## config.mk

```make
export PLATFORM = ihp-sg13g2
export DESIGN_NAME = parking_gate_arbiter_flat
export DESIGN_NICKNAME = d
export VERILOG_FILES = /design/src/rtl/parking_pkg.sv /design/src/rtl/parking_gate_arbiter_if.sv /design/src/rtl/rr_arbiter.sv /design/src/rtl/parking_gate_arbiter.sv /design/src/flat_wrapper.sv
export SDC_FILE = /design/constraint.sdc
export NUM_CORES = 1
export LEC_CHECK = 0
export BUFFER_PORTS_ARGS = -buffer_cell sg13g2_buf_4
export CELL_PAD_IN_SITES_DETAIL_PLACEMENT = 1
export CELL_PAD_IN_SITES_GLOBAL_PLACEMENT = 1
export CORE_ASPECT_RATIO = 0.9
export CORE_UTILIZATION = 49
export CTS_CLUSTER_SIZE = 5
export DETAILED_ROUTE_END_ITERATION = 10
export PLACE_DENSITY_LB_ADDON = 0.1
export SYNTH_ARGS = -nofsm -noshare
export SYNTH_HDL_FRONTEND = slang
export SYNTH_SLANG_ARGS = --single-unit
```

## constraint.sdc

```tcl
create_clock -name clk -period 2.6 [get_ports clk]
set_clock_uncertainty 0.1 [all_clocks]
set_input_delay 0.13 -clock clk [delete_from_list [all_inputs] [get_ports clk]]
set_output_delay 0.13 -clock clk [all_outputs]
set_load 0.02 [all_outputs]
```

## src/rtl/parking_pkg.sv

```systemverilog
// Shared definitions for the parking-lot gate arbiter and the per-gate
// barrier controllers that sit underneath it.
//   entry_state_e  : entry FSM encoding (IDLE / GRANT)
//   gate_status_e  : status codes a per-gate controller reports upward
//   DEFAULT_*      : default lot sizing used by the arbiter top
package parking_pkg;

   typedef enum logic {
      IDLE  = 1'b0,
      GRANT = 1'b1
   } entry_state_e;

   typedef enum logic [1:0] {
      GATE_IDLE     = 2'd0,
      GATE_ADMITTED = 2'd1,
      GATE_DENIED   = 2'd2,
      GATE_EXIT_ERR = 2'd3
   } gate_status_e;

   localparam int DEFAULT_CAPACITY    = 8;
   localparam int DEFAULT_HOLD_CYCLES = 4;

endpackage

```

## src/rtl/parking_gate_arbiter_if.sv

```systemverilog
// Bundle between the gate controllers and the lot-wide arbiter.
//   master : gate side  - drives entry_req/exit_req, observes responses
//   slave  : arbiter    - observes requests, drives grant/deny/ack/status
interface parking_gate_arbiter_if #(
   parameter int NUM_GATES = 4,
   parameter int CAPACITY  = 8
);
   localparam int OCC_W = $clog2(CAPACITY + 1);

   logic [NUM_GATES-1:0] entry_req;
   logic [NUM_GATES-1:0] exit_req;
   logic [NUM_GATES-1:0] entry_grant;
   logic [NUM_GATES-1:0] entry_deny;
   logic [NUM_GATES-1:0] exit_ack;
   logic                 exit_err;
   logic [OCC_W-1:0]     occupancy;
   logic [OCC_W-1:0]     space_available;
   logic                 full;
   logic                 empty;

   modport master (
      output entry_req, exit_req,
      input  entry_grant, entry_deny, exit_ack, exit_err,
      input  occupancy, space_available, full, empty
   );

   modport slave (
      input  entry_req, exit_req,
      output entry_grant, entry_deny, exit_ack, exit_err,
      output occupancy, space_available, full, empty
   );
endinterface

```

## src/rtl/rr_arbiter.sv

```systemverilog
// Combinational round-robin picker: first set bit of req at or after ptr,
// wrapping around.
//   req     : pending request vector
//   ptr     : starting search position
//   gnt     : one-hot of the selected request
//   gnt_idx : index of the selected request
//   any     : at least one request is set
module rr_arbiter #(
   parameter int N  = 4,
   parameter int IW = $clog2(N)
) (
   input  logic [N-1:0]  req,
   input  logic [IW-1:0] ptr,
   output logic [N-1:0]  gnt,
   output logic [IW-1:0] gnt_idx,
   output logic          any
);
   logic [IW-1:0] j;

   always_comb begin
      gnt     = '0;
      gnt_idx = '0;
      any     = 1'b0;
      j       = '0;
      for (int k = 0; k < N; k++) begin
         j = IW'((int'(ptr) + k) % N);
         if (!any && req[j]) begin
            any     = 1'b1;
            gnt[j]  = 1'b1;
            gnt_idx = j;
         end
      end
   end
endmodule

```

## src/rtl/parking_gate_arbiter.sv

```systemverilog
// Lot-wide arbiter: sole owner of the occupancy count. Picks one entry and
// one exit per cycle, round-robin within each class.
//   clk, rst_n : clock, async active-low reset
//   bus        : slave side of parking_gate_arbiter_if (requests in,
//                grant/deny/ack/err pulses and occupancy status out)
//
// Entry FSM
//   state | meaning
//   IDLE  | no gate admitted; arbitrate pending entry requests
//   GRANT | entry_grant held for the admitted gate, hold counter running
module parking_gate_arbiter
   import parking_pkg::*;
#(
   parameter int NUM_GATES   = 4,
   parameter int CAPACITY    = DEFAULT_CAPACITY,
   parameter int HOLD_CYCLES = DEFAULT_HOLD_CYCLES
) (
   input logic                   clk,
   input logic                   rst_n,
   parking_gate_arbiter_if.slave bus
);
   localparam int OCC_W  = $clog2(CAPACITY + 1);
   localparam int IDX_W  = $clog2(NUM_GATES);
   localparam int HOLD_W = (HOLD_CYCLES > 1) ? $clog2(HOLD_CYCLES) : 1;
   localparam logic [OCC_W-1:0] CAP_V = OCC_W'(CAPACITY);
   localparam logic [IDX_W-1:0] LAST  = IDX_W'(NUM_GATES - 1);

   entry_state_e         state_q, state_d;
   logic [NUM_GATES-1:0] entry_prev_q, exit_prev_q;
   logic [NUM_GATES-1:0] entry_pend_q, entry_pend_d, exit_pend_q, exit_pend_d;
   logic [IDX_W-1:0]     entry_ptr_q, entry_ptr_d, exit_ptr_q, exit_ptr_d;
   logic [HOLD_W-1:0]    hold_q, hold_d;
   logic [NUM_GATES-1:0] grant_q, grant_d, deny_q, deny_d, ack_q, ack_d;
   logic                 err_q, err_d;
   logic [OCC_W-1:0]     occ_q, occ_d, space_q, space_d;
   logic                 full_q, full_d, empty_q, empty_d;
   logic                 inc, dec;

   logic [NUM_GATES-1:0] entry_gnt, exit_gnt;
   logic [IDX_W-1:0]     entry_idx, exit_idx;
   logic                 entry_any, exit_any;

   rr_arbiter #(.N(NUM_GATES), .IW(IDX_W)) u_entry_rr (
      .req(entry_pend_q), .ptr(entry_ptr_q),
      .gnt(entry_gnt), .gnt_idx(entry_idx), .any(entry_any)
   );

   rr_arbiter #(.N(NUM_GATES), .IW(IDX_W)) u_exit_rr (
      .req(exit_pend_q), .ptr(exit_ptr_q),
      .gnt(exit_gnt), .gnt_idx(exit_idx), .any(exit_any)
   );

   always_comb begin
      state_d      = state_q;
      hold_d       = hold_q;
      grant_d      = grant_q;
      deny_d       = '0;
      ack_d        = '0;
      err_d        = 1'b0;
      entry_pend_d = entry_pend_q;
      exit_pend_d  = exit_pend_q;
      entry_ptr_d  = entry_ptr_q;
      exit_ptr_d   = exit_ptr_q;
      inc          = 1'b0;
      dec          = 1'b0;

      if (exit_any) begin
         ack_d       = exit_gnt;
         exit_pend_d = exit_pend_d & ~exit_gnt;
         exit_ptr_d  = (exit_idx == LAST) ? '0 : exit_idx + IDX_W'(1);
         // Exit from an empty lot is flagged but never wraps the count.
         if (occ_q == '0) err_d = 1'b1;
         else             dec   = 1'b1;
      end

      case (state_q)
         IDLE: begin
            if (entry_any) begin
               entry_pend_d = entry_pend_d & ~entry_gnt;
               entry_ptr_d  = (entry_idx == LAST) ? '0 : entry_idx + IDX_W'(1);
               // Decision uses pre-exit occupancy: a full lot denies even
               // if an exit is serviced in the same cycle.
               if (occ_q < CAP_V) begin
                  inc     = 1'b1;
                  grant_d = entry_gnt;
                  hold_d  = HOLD_W'(HOLD_CYCLES - 1);
                  state_d = GRANT;
               end else begin
                  deny_d = entry_gnt;
               end
            end
         end
         GRANT: begin
            if (hold_q == '0) begin
               grant_d = '0;
               state_d = IDLE;
            end else begin
               hold_d = hold_q - HOLD_W'(1);
            end
         end
         default: state_d = IDLE;
      endcase

      // New edges are OR-ed in last so an edge on a pending gate is absorbed.
      entry_pend_d = entry_pend_d | (bus.entry_req & ~entry_prev_q);
      exit_pend_d  = exit_pend_d  | (bus.exit_req  & ~exit_prev_q);

      occ_d   = occ_q + OCC_W'(inc) - OCC_W'(dec);
      space_d = CAP_V - occ_d;
      full_d  = (occ_d == CAP_V);
      empty_d = (occ_d == '0);
   end

   always_ff @(posedge clk or negedge rst_n) begin
      if (!rst_n) begin
         state_q      <= IDLE;
         entry_prev_q <= '0;
         exit_prev_q  <= '0;
         entry_pend_q <= '0;
         exit_pend_q  <= '0;
         entry_ptr_q  <= '0;
         exit_ptr_q   <= '0;
         hold_q       <= '0;
         grant_q      <= '0;
         deny_q       <= '0;
         ack_q        <= '0;
         err_q        <= 1'b0;
         occ_q        <= '0;
         space_q      <= CAP_V;
         full_q       <= 1'b0;
         empty_q      <= 1'b1;
      end else begin
         state_q      <= state_d;
         entry_prev_q <= bus.entry_req;
         exit_prev_q  <= bus.exit_req;
         entry_pend_q <= entry_pend_d;
         exit_pend_q  <= exit_pend_d;
         entry_ptr_q  <= entry_ptr_d;
         exit_ptr_q   <= exit_ptr_d;
         hold_q       <= hold_d;
         grant_q      <= grant_d;
         deny_q       <= deny_d;
         ack_q        <= ack_d;
         err_q        <= err_d;
         occ_q        <= occ_d;
         space_q      <= space_d;
         full_q       <= full_d;
         empty_q      <= empty_d;
      end
   end

   assign bus.entry_grant     = grant_q;
   assign bus.entry_deny      = deny_q;
   assign bus.exit_ack        = ack_q;
   assign bus.exit_err        = err_q;
   assign bus.occupancy       = occ_q;
   assign bus.space_available = space_q;
   assign bus.full            = full_q;
   assign bus.empty           = empty_q;
endmodule

```

## src/flat_wrapper.sv

```systemverilog
// flat-port wrapper written by rule: the top's interface ports become plain ports
module parking_gate_arbiter_flat import parking_pkg::*;
#(
   parameter int NUM_GATES   = 4,
   parameter int CAPACITY    = DEFAULT_CAPACITY,
   parameter int HOLD_CYCLES = DEFAULT_HOLD_CYCLES
)
  (clk, rst_n, bus_entry_req, bus_exit_req, bus_entry_grant, bus_entry_deny, bus_exit_ack, bus_exit_err, bus_occupancy, bus_space_available, bus_full, bus_empty);
  parking_gate_arbiter_if #(.NUM_GATES(NUM_GATES), .CAPACITY(CAPACITY)) bus_i ();
  input logic clk;
  input logic rst_n;
  input wire logic [$bits(bus_i.entry_req)-1:0] bus_entry_req;
  input wire logic [$bits(bus_i.exit_req)-1:0] bus_exit_req;
  output wire logic [$bits(bus_i.entry_grant)-1:0] bus_entry_grant;
  output wire logic [$bits(bus_i.entry_deny)-1:0] bus_entry_deny;
  output wire logic [$bits(bus_i.exit_ack)-1:0] bus_exit_ack;
  output wire logic [$bits(bus_i.exit_err)-1:0] bus_exit_err;
  output wire logic [$bits(bus_i.occupancy)-1:0] bus_occupancy;
  output wire logic [$bits(bus_i.space_available)-1:0] bus_space_available;
  output wire logic [$bits(bus_i.full)-1:0] bus_full;
  output wire logic [$bits(bus_i.empty)-1:0] bus_empty;
  assign bus_i.entry_req = bus_entry_req;
  assign bus_i.exit_req = bus_exit_req;
  assign bus_entry_grant = bus_i.entry_grant;
  assign bus_entry_deny = bus_i.entry_deny;
  assign bus_exit_ack = bus_i.exit_ack;
  assign bus_exit_err = bus_i.exit_err;
  assign bus_occupancy = bus_i.occupancy;
  assign bus_space_available = bus_i.space_available;
  assign bus_full = bus_i.full;
  assign bus_empty = bus_i.empty;
  parking_gate_arbiter #(.NUM_GATES(NUM_GATES), .CAPACITY(CAPACITY), .HOLD_CYCLES(HOLD_CYCLES)) u_core (.clk(clk), .rst_n(rst_n), .bus(bus_i));
endmodule
```

-- Word-level counts from Yosys, hierarchy flattened
Cells that the tools add are included.
- output and inout port bits: 23
- word-level logic and storage cells: 177
- bits of input ports: 10
- bits in registers: 46
- multiplexer cells: 82
- bitwise logic cells: 17
- $add $sub $neg: 12
- reductions and logical operators: 26
- $lt $le $gt $ge: 17
- equality and inequality tests: 7
- operators by type and width (operator ; number):
    $mux W4 ; 18
    $mux W1 ; 32
    $or A4 B4 Y4 ; 8
    $mux W2 ; 13
    $lt A2 B3 Y1 const B ; 8
    $and A4 B4 Y4 ; 4
    $bmux W1 S2 ; 8
    $demux W1 S2 ; 8
    $ge A2 B1 Y1 const B ; 8
    $not A4 Y4 ; 4
    $logic_and A1 B1 Y1 ; 14
    $add A2 B1 Y2 const B ; 4
    $add A2 B2 Y2 const B ; 4
    $logic_not A4 Y1 ; 2
    $pmux W4 S2 ; 1
    $logic_not A1 Y1 ; 6
    $reduce_and A3 Y1 ; 2
    $add A4 B1 Y4 ; 1
    $eq A2 B2 Y1 const B ; 2
    $eq A4 B4 Y1 const B ; 1
    $lt A4 B4 Y1 const B ; 1
    $ne A2 B1 Y1 const B ; 2
    $ne A2 B2 Y1 const B ; 2
    $pmux W2 S2 ; 1
    7 further kinds ; 7

-- Depth between registers and ports, before layout
Gate-level depths: netlist (run 1).
- depth in word-level cells: 17
- gate-level depth with buffers: 7
- gate-level depth less buffers: 4

-- Modules after synthesis
A second synthesis (run 1) with hierarchy kept.
- cells, all modules: 245
- area total of the unflattened synthesis: 4029.6 um2
- modules (own cells, without submodules) (module ; seq. area each (um2) ; times used ; cells an instance ; area each (um2)):
    parking_gate_arbiter ; 2204.5 ; 1 ; 183 ; 3423.5
    rr_arbiter ; 0.0 ; 2 ; 31 ; 303.0

-- Worst setup path after synthesis (run 1)
OpenSTA, ideal clock, no wires.
- path kind: reg-to-reg
- start point: register u_core.exit_pend_q[0]
- end point: register u_core.occ_q[3], in the netlist u_core.bus.occupancy[3]
- library setup time: 0.138 ns
- data required time: 2.362 ns
- path buffers: 2
- clock period less this slack: 1.070 ns
- arrival time: 0.832 ns
- cell stages (with the launch flop): 7
- path slack: 1.530 ns
- cells stage by stage: dfrbpq_1 -> buf_8 -> or4_1 -> buf_4 -> nor4_2 -> a21oi_1 -> a221oi_1
- longest elaborated chain between the ends: 14
- elaborated cells on any way between the ends: 20
- classes of those cells: 1 x add/sub; 13 x mux; 6 x reduce/logical
- ends and longest elaborated chain (element ; line ; source):
    from (decl) ; parking_gate_arbiter.sv:30 ; logic [NUM_GATES-1:0] entry_pend_q, entry_pend_d, exit_pend_q, exit_pend_d;
    from (signal assigned) ; parking_gate_arbiter.sv:137 ; exit_pend_q <= exit_pend_d;
    $bmux W1 S2 ; rr_arbiter.sv:27 ; if (!any && req[j]) begin
    $mux W1 (implied by the code) ; rr_arbiter.sv:27 ;
    $mux W1 ; rr_arbiter.sv:27 ;
    $logic_not A1 Y1 ; rr_arbiter.sv:27 ;
    $logic_and A1 B1 Y1 ; rr_arbiter.sv:27 ;
    $mux W1 ; rr_arbiter.sv:27 ;
    $logic_not A1 Y1 ; rr_arbiter.sv:27 ;
    $logic_and A1 B1 Y1 ; rr_arbiter.sv:27 ;
    $mux W1 ; rr_arbiter.sv:27 ;
    $logic_not A1 Y1 ; rr_arbiter.sv:27 ;
    $logic_and A1 B1 Y1 ; rr_arbiter.sv:27 ;
    $mux W1 (*) ; rr_arbiter.sv:27 ;
    $mux W1 (*) ; parking_gate_arbiter.sv:67 ; if (exit_any) begin
    $sub A4 B1 Y4 (*) ; parking_gate_arbiter.sv:108 ; occ_d = occ_q + OCC_W'(inc) - OCC_W'(dec);
    net u_core.occ_d[3] ; parking_gate_arbiter.sv:35 ; logic [OCC_W-1:0] occ_q, occ_d, space_q, space_d;
    to (signal assigned) ; parking_gate_arbiter.sv:128 ; occ_q <= '0;
    to (signal assigned) ; parking_gate_arbiter.sv:145 ; occ_q <= occ_d;
    to (decl) ; parking_gate_arbiter.sv:35 ;
The timed path passes the listed nets; every way through them passes the cells marked *. The select of a mux whose other input is x is not followed.
A chain may end at the register's enable or synchronous reset.

-- Worst setup path after layout (run 1)
- start point: register u_core.state_q
- end point: register u_core.grant_q[3], in the netlist u_core.bus.entry_grant[3]
- longest elaborated chain between the ends: 3
- elaborated cells on any way between the ends: 6
- classes of those cells: 3 x eq/ne; 1 x mux; 1 x bitwise; 1 x reduce/logical
- ends and longest elaborated chain (element ; line ; source):
    from (decl) ; parking_gate_arbiter.sv:28 ; entry_state_e state_q, state_d;
    from (signal assigned) ; parking_gate_arbiter.sv:133 ; state_q <= state_d;
    $not A1 Y1 (no line) ; n/a ;
    $ne A2 B1 Y1 (no line) ; n/a ;
    $reduce_and A3 Y1 (no line) ; n/a ;
    to (signal assigned) ; parking_gate_arbiter.sv:141 ; grant_q <= grant_d;
    to (decl) ; parking_gate_arbiter.sv:33 ; logic [NUM_GATES-1:0] grant_q, grant_d, deny_q, deny_d, ack_q, ack_d;
Several ways; a longest one is shown, not always the timed one.

==> impl_metrics.yaml, run 1 <==
outcome:
  status: "complete, no violations"
critical_path:
  critPathArrivalTime_ns: 1.33
  crit_slowest_cell: "dfrbpq_1"
  path_delay_family: "simple AND/OR/NAND/NOR gates"
  required_ns: 2.60
  critical_path_class: "reg -> reg"
  endpoint_kind: "flop"
  cp-start-kind: "flop"
  cp_num_buf_inv: 2
  critical-path-max-stage-delay_ns: 0.22
  cpMostUsedCell: "buf_1"
  worstPathMaxFanout: 8
  crit_chain: "buf_1, nor2_1, nand2_2, buf_1, a21o_1, o21ai_1"
timing:
  relSlewSlack_pct: 87.4
  final.min_clock_period_ns: 1.33
  setup_viol: 0
  fmax_mhz: 751
  hold_viol_final: 0
  rsz0062_at_grt: "false"
  holdWs_ns: 0.0218
  worstMarginPinSlew_ns: 0.317
  drv_fanout: 0
  fin_setup_tns_ns: 0
  drv_slew: 0
  period_share_pct: 51.2
floorplanning:
  io_pins: 33
  die_area_mm2: 0.0157
  core_area_mm2: 0.00786
  tapCellCount: 0
  start_util_pct: 50.8
  num_rows: 22
  chipHeight_um: 121
  die_w_um: 130
pwr:
  irDropWorstVdd_v: 0.00483
  total_power_mw: 2.39
  pwr_density_cell_mw_per_mm2: 510
  leakage_nw: 201
drt:
  first_pass_iters: 4
  drc: 0
  drt_wl_total_um: 7070
  post_drt_via_cell_ratio: 6.24
  ant_nets: 0
  first_iter_violations: 98
  wl_per_cell_um: 25.1
  route.vias.total: 1761
global_routing:
  grt_start_max_net_pins: 9
  grt_pass1_wl_um: 11900
  first_global_vias: 1871
  track_usage_pct: 6.75
  grt-ovfl-total: 0
  antenna_found_initial: 0
clock_network:
  clock-sinks: 45
  htreeDepth: 3
  cts_buffers: 9
  clockBufferDepth: 2
  clk_latency_ns: 0.23
  cts-root-buf: "buf_4"
  clk_pin_slew_ns: 0.04
  cts_tree: "built"
yosys:
  syn_area_mm2: 0.00399
  avgSynthCellArea_um2: 17.8
  syn_nets: 234
  ys_seq_area_share_pct: 55.2
  yosys_most_used_dff: "dfrbpq_1"
  ys_warn_count: 1
  synthCells: 224
  ys_types: 31
  ys_seq_elements: 45
final_layout:
  final_nets: 291
  area_growth_pct: 17.4
  layout.cells.non_filler: 282
  n_antenna_cell: 0
  drive_above_1_share_pct: 17.7
  utilization_pct: 59.6
flow_run:
  drv_cap: 0
placed_design:
  gp_congestion: 0.482
  dp.cells: 262
  dp_hpwl_um: 5520
  port-buffer-count: 32
min_path:
  hold_path.class: "in -> async"
## cells by family after synthesis
kind of cell / Yosys count / share of synthesized area [%]
AND/OR/NAND/NOR: 78 / 18.8
AO/OA/AOI/OAI: 66 / 17.0
flip-flops: 45 / 55.2
buffers and inverters: 31 / 7.18
multiplexers: 3 / 1.41
XOR/XNOR: 1 / 0.363
## routing by layer
layer   vias up  global-route usage (%)  routed length, µm
Metal5        -                       0                 25
Metal4        2                  0.0629                139
Metal3       27                    10.2               3180
Metal2      797                    18.0               3720
Metal1      935                       -                  -
## repair_timing
action | CTS | global route
resized for setup | 0 | 0
endpoints found under the hold margin | 10 | 0
hold buffers | 8 | 0
setup buffers | 0 | 0
## cell usage after synthesis (3+ instances only)
master,n,area share [%]
a21o_1,12,3.8
a21oi_1,22,5.0
a221oi_1,5,1.8
a22oi_1,6,1.6
and2_1,3,0.68
buf_1,5,0.91
buf_4,3,1.1
buf_8,4,2.4
dfrbpq_1,45,55
inv_1,16,2.2
nand2_1,15,2.7
nand2b_1,9,2.0
nand3_1,6,1.4
nand4_1,3,0.82
nor2_1,12,2.2
nor2b_1,8,1.8
nor4_1,4,1.1
nor4_2,4,2.2
o21ai_1,21,4.8
or2_1,4,0.91
or4_1,3,1.1
## per-stage QoR
stage,area [µm²],worst slack [ns]
global placement,4410,1.32
global route,4690,1.15
finish,4690,1.27
floorplan,3990,1.53
CTS,4690,1.27
detailed placement,4410,1.29
## sequential cells by signal, summed over array words and instances, names as in the netlist
register / count
u_core.entry_prev_q: 4
u_core.exit_ptr_q: 2
u_core.state_q: 1
u_core.bus.exit_err: 1
u_core.exit_prev_q: 4
u_core.bus.space_available: 4
u_core.bus.occupancy: 3
u_core.exit_pend_q: 4
u_core.entry_pend_q: 4
u_core.bus.entry_grant: 4
u_core.hold_q: 2
u_core.entry_ptr_q: 2
u_core.bus.exit_ack: 4
u_core.bus.full: 1
u_core.bus.entry_deny: 4
u_core.bus.empty: 1
## final cells by class
| class | instances | area [µm²] |
|---|---|---|
| clock inverters | 3 | 16.3 |
| multi-input cells | 148 | 1500 |
| clock buffers | 9 | 131 |
| inverters | 17 | 94.3 |
| fillers | 509 | 3180 |
| flip-flops and latches | 45 | 2200 |
| repair buffers | 60 | 740 |
## final timing paths
kind                                          from                            end  slack (ns)  depth (start not counted)
min reg2reg                u_core.bus.occupancy[2]  u_core.bus.space_available[2]        0.20                          1
min in group clk           u_core.bus.occupancy[2]  u_core.bus.space_available[2]        0.20                          1
max                                 u_core.state_q      u_core.bus.entry_grant[3]        1.27                          6
max reg2reg                         u_core.state_q      u_core.bus.entry_grant[3]        1.27                          6
min                                          rst_n         u_core.entry_prev_q[1]        0.02                          1
max in group asynchronous                    rst_n          u_core.entry_ptr_q[1]        1.88                          3
## layout by cell type, fill, tap and decap left out, types with 2 or more instances in the layout
| cell type | synthesis | routed |
|---|---|---|
| buf_1 | 5 | 20 |
| and2_1 | 3 | 3 |
| dfrbpq_1 | 45 | 45 |
| a21o_1 | 12 | 12 |
| or2_1 | 4 | 4 |
| dlygate4sd3_1 | 0 | 8 |
| nor4_1 | 4 | 4 |
| nor2b_1 | 8 | 8 |
| buf_4 | 3 | 41 |
| or2_2 | 2 | 2 |
| or4_1 | 3 | 3 |
| nand2_1 | 15 | 15 |
| nand3_1 | 6 | 6 |
| a21oi_1 | 22 | 22 |
| a22oi_1 | 6 | 6 |
| nor2_1 | 12 | 12 |
| nand2b_1 | 9 | 9 |
| inv_1 | 16 | 19 |
| nor4_2 | 4 | 4 |
| nor3_1 | 2 | 2 |
| a221oi_1 | 5 | 5 |
| mux2_1 | 2 | 2 |
| o21ai_1 | 21 | 21 |
| nand4_1 | 3 | 3 |
## report_power, final
group	switching (mW)	internal [mW]	total, mW
Clock	0.146	0.131	0.276
Combinational	0.441	0.338	0.779
Sequential	0.118	1.22	1.34
(Power assumes the default switching activity.)
==> inputs of run 2 (changes only) <==
--- a/config.mk
+++ b/config.mk
@@ -9,7 +9,7 @@
 export CELL_PAD_IN_SITES_DETAIL_PLACEMENT = 1
 export CELL_PAD_IN_SITES_GLOBAL_PLACEMENT = 1
 export CORE_ASPECT_RATIO = 0.9
-export CORE_UTILIZATION = 49
+export CORE_UTILIZATION = 46
 export CTS_CLUSTER_SIZE = 5
 export DETAILED_ROUTE_END_ITERATION = 10
 export PLACE_DENSITY_LB_ADDON = 0.1
==> constraint.sdc (replaced) <==
create_clock -name clk -period 1.3 [get_ports clk]
set_clock_uncertainty 0.1 [all_clocks]
set_input_delay 0.065 -clock clk [delete_from_list [all_inputs] [get_ports clk]]
set_output_delay 0.065 -clock clk [all_outputs]
set_load 0.02 [all_outputs]
==> run 2 against run 1 <==
Against the previous run:
- core utilization fell by 2.9 points
- global-route usage about the same
- maximum frequency grew 12%
- sequential cell count did not move
- wire length is 7.4% higher
- total power up 100%
- via count up 3.6%
- largest cell class unchanged
- highest routed layer is now Metal4
==> impl_metrics.yaml, run 2 (synthesized netlist as in run 1, its figures left out) <==
global_routing:
  first_global_vias: 1899
  track_usage_pct: 6.76
  grt-ovfl-total: 0
  grt_pass1_wl_um: 12400
  grt_start_max_net_pins: 9
  antenna_found_initial: 0
timing:
  final.min_clock_period_ns: 1.19
  relSlewSlack_pct: 87.0
  fmax_mhz: 843
  hold_viol_final: 0
  drv_fanout: 0
  holdWs_ns: 0.195
  period_share_pct: 91.2
  fin_setup_tns_ns: 0
  worstMarginPinSlew_ns: 0.327
  drv_slew: 0
  rsz0062_at_grt: "false"
  setup_viol: 0
  layout_setup_ws_ns: 0.114
final_layout:
  utilization_pct: 56.7
  fillers: 562
  area_growth_pct: 20.9
  final_nets: 305
  final_cell_area_mm2: 0.00483
  n_antenna_cell: 0
  final_cell_mix: "dfrbpq_1, buf_4, buf_1, a21oi_1, o21ai_1"
  layout.cells.non_filler: 296
  drive_above_1_share_pct: 19.6
  final_common_cell: "dfrbpq_1"
placed_design:
  dp.cells: 272
  gp_congestion: 0.473
  placed_area_mm2: 0.00451
  port-buffer-count: 32
  place_ws_ns: 0.119
  dp_hpwl_um: 5830
critical_path:
  r2r-start: "u_core.entry_pend_q[0]"
  rr_worst_depth: 5
  critPathArrivalTime_ns: 1.19
  critical_path_class: "reg -> reg"
  r2r_end: "u_core.bus.entry_grant[1]"
  critPathLaunch: "u_core.entry_pend_q[0]"
  cp-start-kind: "flop"
  worstPathMaxFanout: 7
  endpoint_kind: "flop"
  rrSetupSlack_ns: 0.11
  required_ns: 1.30
min_path:
  whs_endpoint: "u_core.exit_prev_q[0]"
  min_from: "bus_exit_req[0]"
  hold_depth: 2
  hold_path.class: "in -> reg"
drt:
  wl_per_cell_um: 25.7
  post_drt_via_cell_ratio: 6.16
  first_pass_iters: 4
  drc: 0
  ant_nets: 0
  first_iter_violations: 121
  drt_wl_total_um: 7600
  route.vias.total: 1824
floorplanning:
  tapCellCount: 0
  start_util_pct: 46.9
  io_pins: 33
  chipHeight_um: 123
  die_area_mm2: 0.0164
  core_area_mm2: 0.00851
  num_rows: 23
  die_w_um: 133
pwr:
  irDropWorstVdd_v: 0.0106
  total_power_mw: 4.88
  pwr_density_cell_mw_per_mm2: 1010
  leakage_nw: 233
clock_network:
  cts_tree: "built"
  clock-sinks: 45
  htreeDepth: 3
  cts_buffers: 9
  clockBufferDepth: 2
  clk_latency_ns: 0.24
  cts-root-buf: "buf_4"
  clk_pin_slew_ns: 0.05
flow_run:
  drv_cap: 0
outcome:
  status: "complete, no violations"
[run 2: how the worst max path moves through the flow]
stage / to / slack, ns / cells past startpoint
3_5_place_dp: u_core.bus.space_available[2] / 0.12 / 5
5_1_grt: u_core.bus.entry_grant[1] / 0.009 / 5
3_3_place_gp: u_core.bus.space_available[2] / 0.14 / 5
6_report: u_core.bus.entry_grant[1] / 0.11 / 5
2_1_floorplan: u_core.bus.occupancy[3] / 0.23 / 6
4_1_cts: u_core.bus.space_available[2] / 0.11 / 5
[run 2: where the power goes]
part | total, mW | internal, mW | switching [mW]
combinational | 1.63 | 0.732 | 0.898
sequential | 2.68 | 2.43 | 0.248
clock | 0.573 | 0.261 | 0.311
[run 2: what timing repair did]
action,CTS,global route
endpoints found under the setup margin,0,2
gates resized for setup,0,0
endpoints found under the hold margin,16,0
hold buffers,9,0
setup buffers,0,3
[run 2: area by class of cell]
cell class / instances / area (µm²) / area share, %
sequential: 45 / 2200 / 45.7
multi-input combinational: 148 / 1500 / 31.1
timing repair buffer: 74 / 880 / 18.2
clock buffer: 9 / 131 / 2.71
inverter: 17 / 94.3 / 1.95
clock inverter: 3 / 16.3 / 0.338
[run 2: routing by layer]
layer   GRT usage [%]  vias up  routed length (µm)
Metal1              -      960                   -
Metal2           16.6      850                4000
Metal3           11.0       14                3540
Metal4              0        0                  58
Metal5              0        -                   0
[run 2: worst max-delay path, stage by stage (launching register included)]
cell and delay [ns]:
dfrbpq_1 0.22, buf_1 0.11, a21o_1 0.11, a221oi_1 0.29
inv_1 0.11, o21ai_1 0.11
==> inputs of run 3 (changes only) <==
--- a/config.mk
+++ b/config.mk
@@ -13,6 +13,7 @@
 export CTS_CLUSTER_SIZE = 5
 export DETAILED_ROUTE_END_ITERATION = 10
 export PLACE_DENSITY_LB_ADDON = 0.1
+export RECOVER_POWER = 25
 export SYNTH_ARGS = -nofsm -noshare
 export SYNTH_HDL_FRONTEND = slang
 export SYNTH_SLANG_ARGS = --single-unit
==> run 3 against run 2 <==
Against the previous run:
- non-clock buffer count unchanged
- cell count unchanged
- sequential share of layout area increased by 0.93 points
- total power down 1.4%
- combinational power decreased by 4%
- register-to-register slack about the same
==> impl_metrics.yaml, run 3 (synthesized netlist as in run 1, its figures left out) <==
flow_run:
  drv_cap: 0
pwr:
  pwr_density_cell_mw_per_mm2: 1020
  irDropWorstVdd_v: 0.0106
  leakage_nw: 234
  total_power_mw: 4.81
critical_path:
  worstPathMaxFanout: 7
  crit_chain: "buf_1, a21o_1, a221oi_1, inv_1, o21ai_1"
  required_ns: 1.30
  cp_num_buf_inv: 2
  r2r-start: "u_core.entry_pend_q[0]"
  crit_cells: 5
  rrSetupSlack_ns: 0.12
  crit_slowest_cell: "a221oi_1"
  critPathLaunch: "u_core.entry_pend_q[0]"
  cp-start-kind: "flop"
  path_delay_family: "compound AO/OA/AOI/OAI gates"
  r2r_end: "u_core.bus.entry_grant[1]"
  endpoint_kind: "flop"
  critical_path_class: "reg -> reg"
  rr_worst_depth: 5
  critPathArrivalTime_ns: 1.18
  critical-path-max-stage-delay_ns: 0.29
placed_design:
  place_ws_ns: 0.119
  port-buffer-count: 32
  placed_area_mm2: 0.00451
  dp.cells: 272
  gp_congestion: 0.473
  dp_hpwl_um: 5830
drt:
  drc: 0
  ant_nets: 0
  first_pass_iters: 4
  wl_metal3_um: 3510
  metal2_length_um: 3940
  wl_per_cell_um: 25.6
  route.vias.total: 1817
  first_iter_violations: 141
  drt_wl_total_um: 7580
  post_drt_via_cell_ratio: 6.14
  routed-wl-metal4_um: 125
timing:
  holdWs_ns: 0.207
  rsz0062_at_grt: "false"
  worstMarginPinSlew_ns: 0.326
  final.min_clock_period_ns: 1.18
  relSlewSlack_pct: 87.0
  setup_viol: 0
  drv_fanout: 0
  drv_slew: 0
  fin_setup_tns_ns: 0
  layout_setup_ws_ns: 0.121
  period_share_pct: 90.7
  hold_viol_final: 0
  fmax_mhz: 848
clock_network:
  cts_buffers: 9
  clk_pin_slew_ns: 0.04
  clk_latency_ns: 0.24
  clockBufferDepth: 2
  cts-root-buf: "buf_4"
  clock-sinks: 45
  htreeDepth: 3
  cts_tree: "built"
min_path:
  hold_depth: 2
  hold_path.class: "reg -> reg"
  whs_endpoint: "u_core.entry_pend_q[1]"
  min_from: "u_core.entry_prev_q[1]"
floorplanning:
  die_area_mm2: 0.0164
  core_area_mm2: 0.00851
  chipHeight_um: 123
  tapCellCount: 0
  die_w_um: 133
  start_util_pct: 46.9
  io_pins: 33
  num_rows: 23
global_routing:
  grt-ovfl-total: 0
  grt_pass1_wl_um: 12400
  grt_start_max_net_pins: 9
  antenna_found_initial: 0
  track_usage_pct: 6.76
  first_global_vias: 1899
final_layout:
  drive_above_1_share_pct: 12.2
  layout.cells.non_filler: 296
  final_nets: 305
  n_antenna_cell: 0
  area_growth_pct: 18.5
  final_cell_area_mm2: 0.00473
  final_cell_mix: "dfrbpq_1, buf_1, a21oi_1, o21ai_1, buf_4"
  final_common_cell: "dfrbpq_1"
  utilization_pct: 55.6
outcome:
  status: "complete, no violations"
## run 3: cell types whose count changed in the layout (fill, tap and decap cells not counted)
cell	previous run	this run
buf_2	7	6
buf_1	25	39
buf_4	41	20
dlygate4sd2_1	0	8
## run 3: cell type report
type,instances,area (µm²)
multi-input cells,148,1500
clock inverters,3,16.3
clock buffers,9,131
fillers,574,3780
flip-flops and latches,45,2200
repair buffers,74,784
inverters,17,94.3
## run 3: worst max-delay path by stage
stage | endpoint | slack, ns
3_5_place_dp | u_core.bus.space_available[2] | 0.12
3_3_place_gp | u_core.bus.space_available[2] | 0.14
6_report | u_core.bus.entry_grant[1] | 0.12
5_1_grt | u_core.bus.entry_grant[1] | 0.009
4_1_cts | u_core.bus.space_available[2] | 0.11
2_1_floorplan | u_core.bus.occupancy[3] | 0.23
## run 3: tightest hold or removal path: cells and delay by family (launching register included)
family           cells  cell delay (ns)
AND/OR/NAND/NOR      1             0.06
AO/OA/AOI/OAI        1             0.04
flip-flops           1             0.17
## run 3: routing by layer
metal | part of all wire, % | GRT usage, %
Metal5 | 0 | 0
Metal4 | 1.6 | 0
Metal3 | 46 | 11.0
Metal2 | 52 | 16.6
## run 3: report_power, final
group	internal [mW]	switching (mW)	total, mW
sequential	2.43	0.240	2.67
clock	0.261	0.311	0.572
combinational	0.678	0.891	1.57
total	3.37	1.44	4.81
## run 3: repair_timing
action                                  in CTS  in global routing
setup buffers                                0                  3
hold endpoints to repair                    16                  0
endpoints found under the setup margin       0                  2
hold buffers                                 9                  0
gates resized for setup                      0                  0
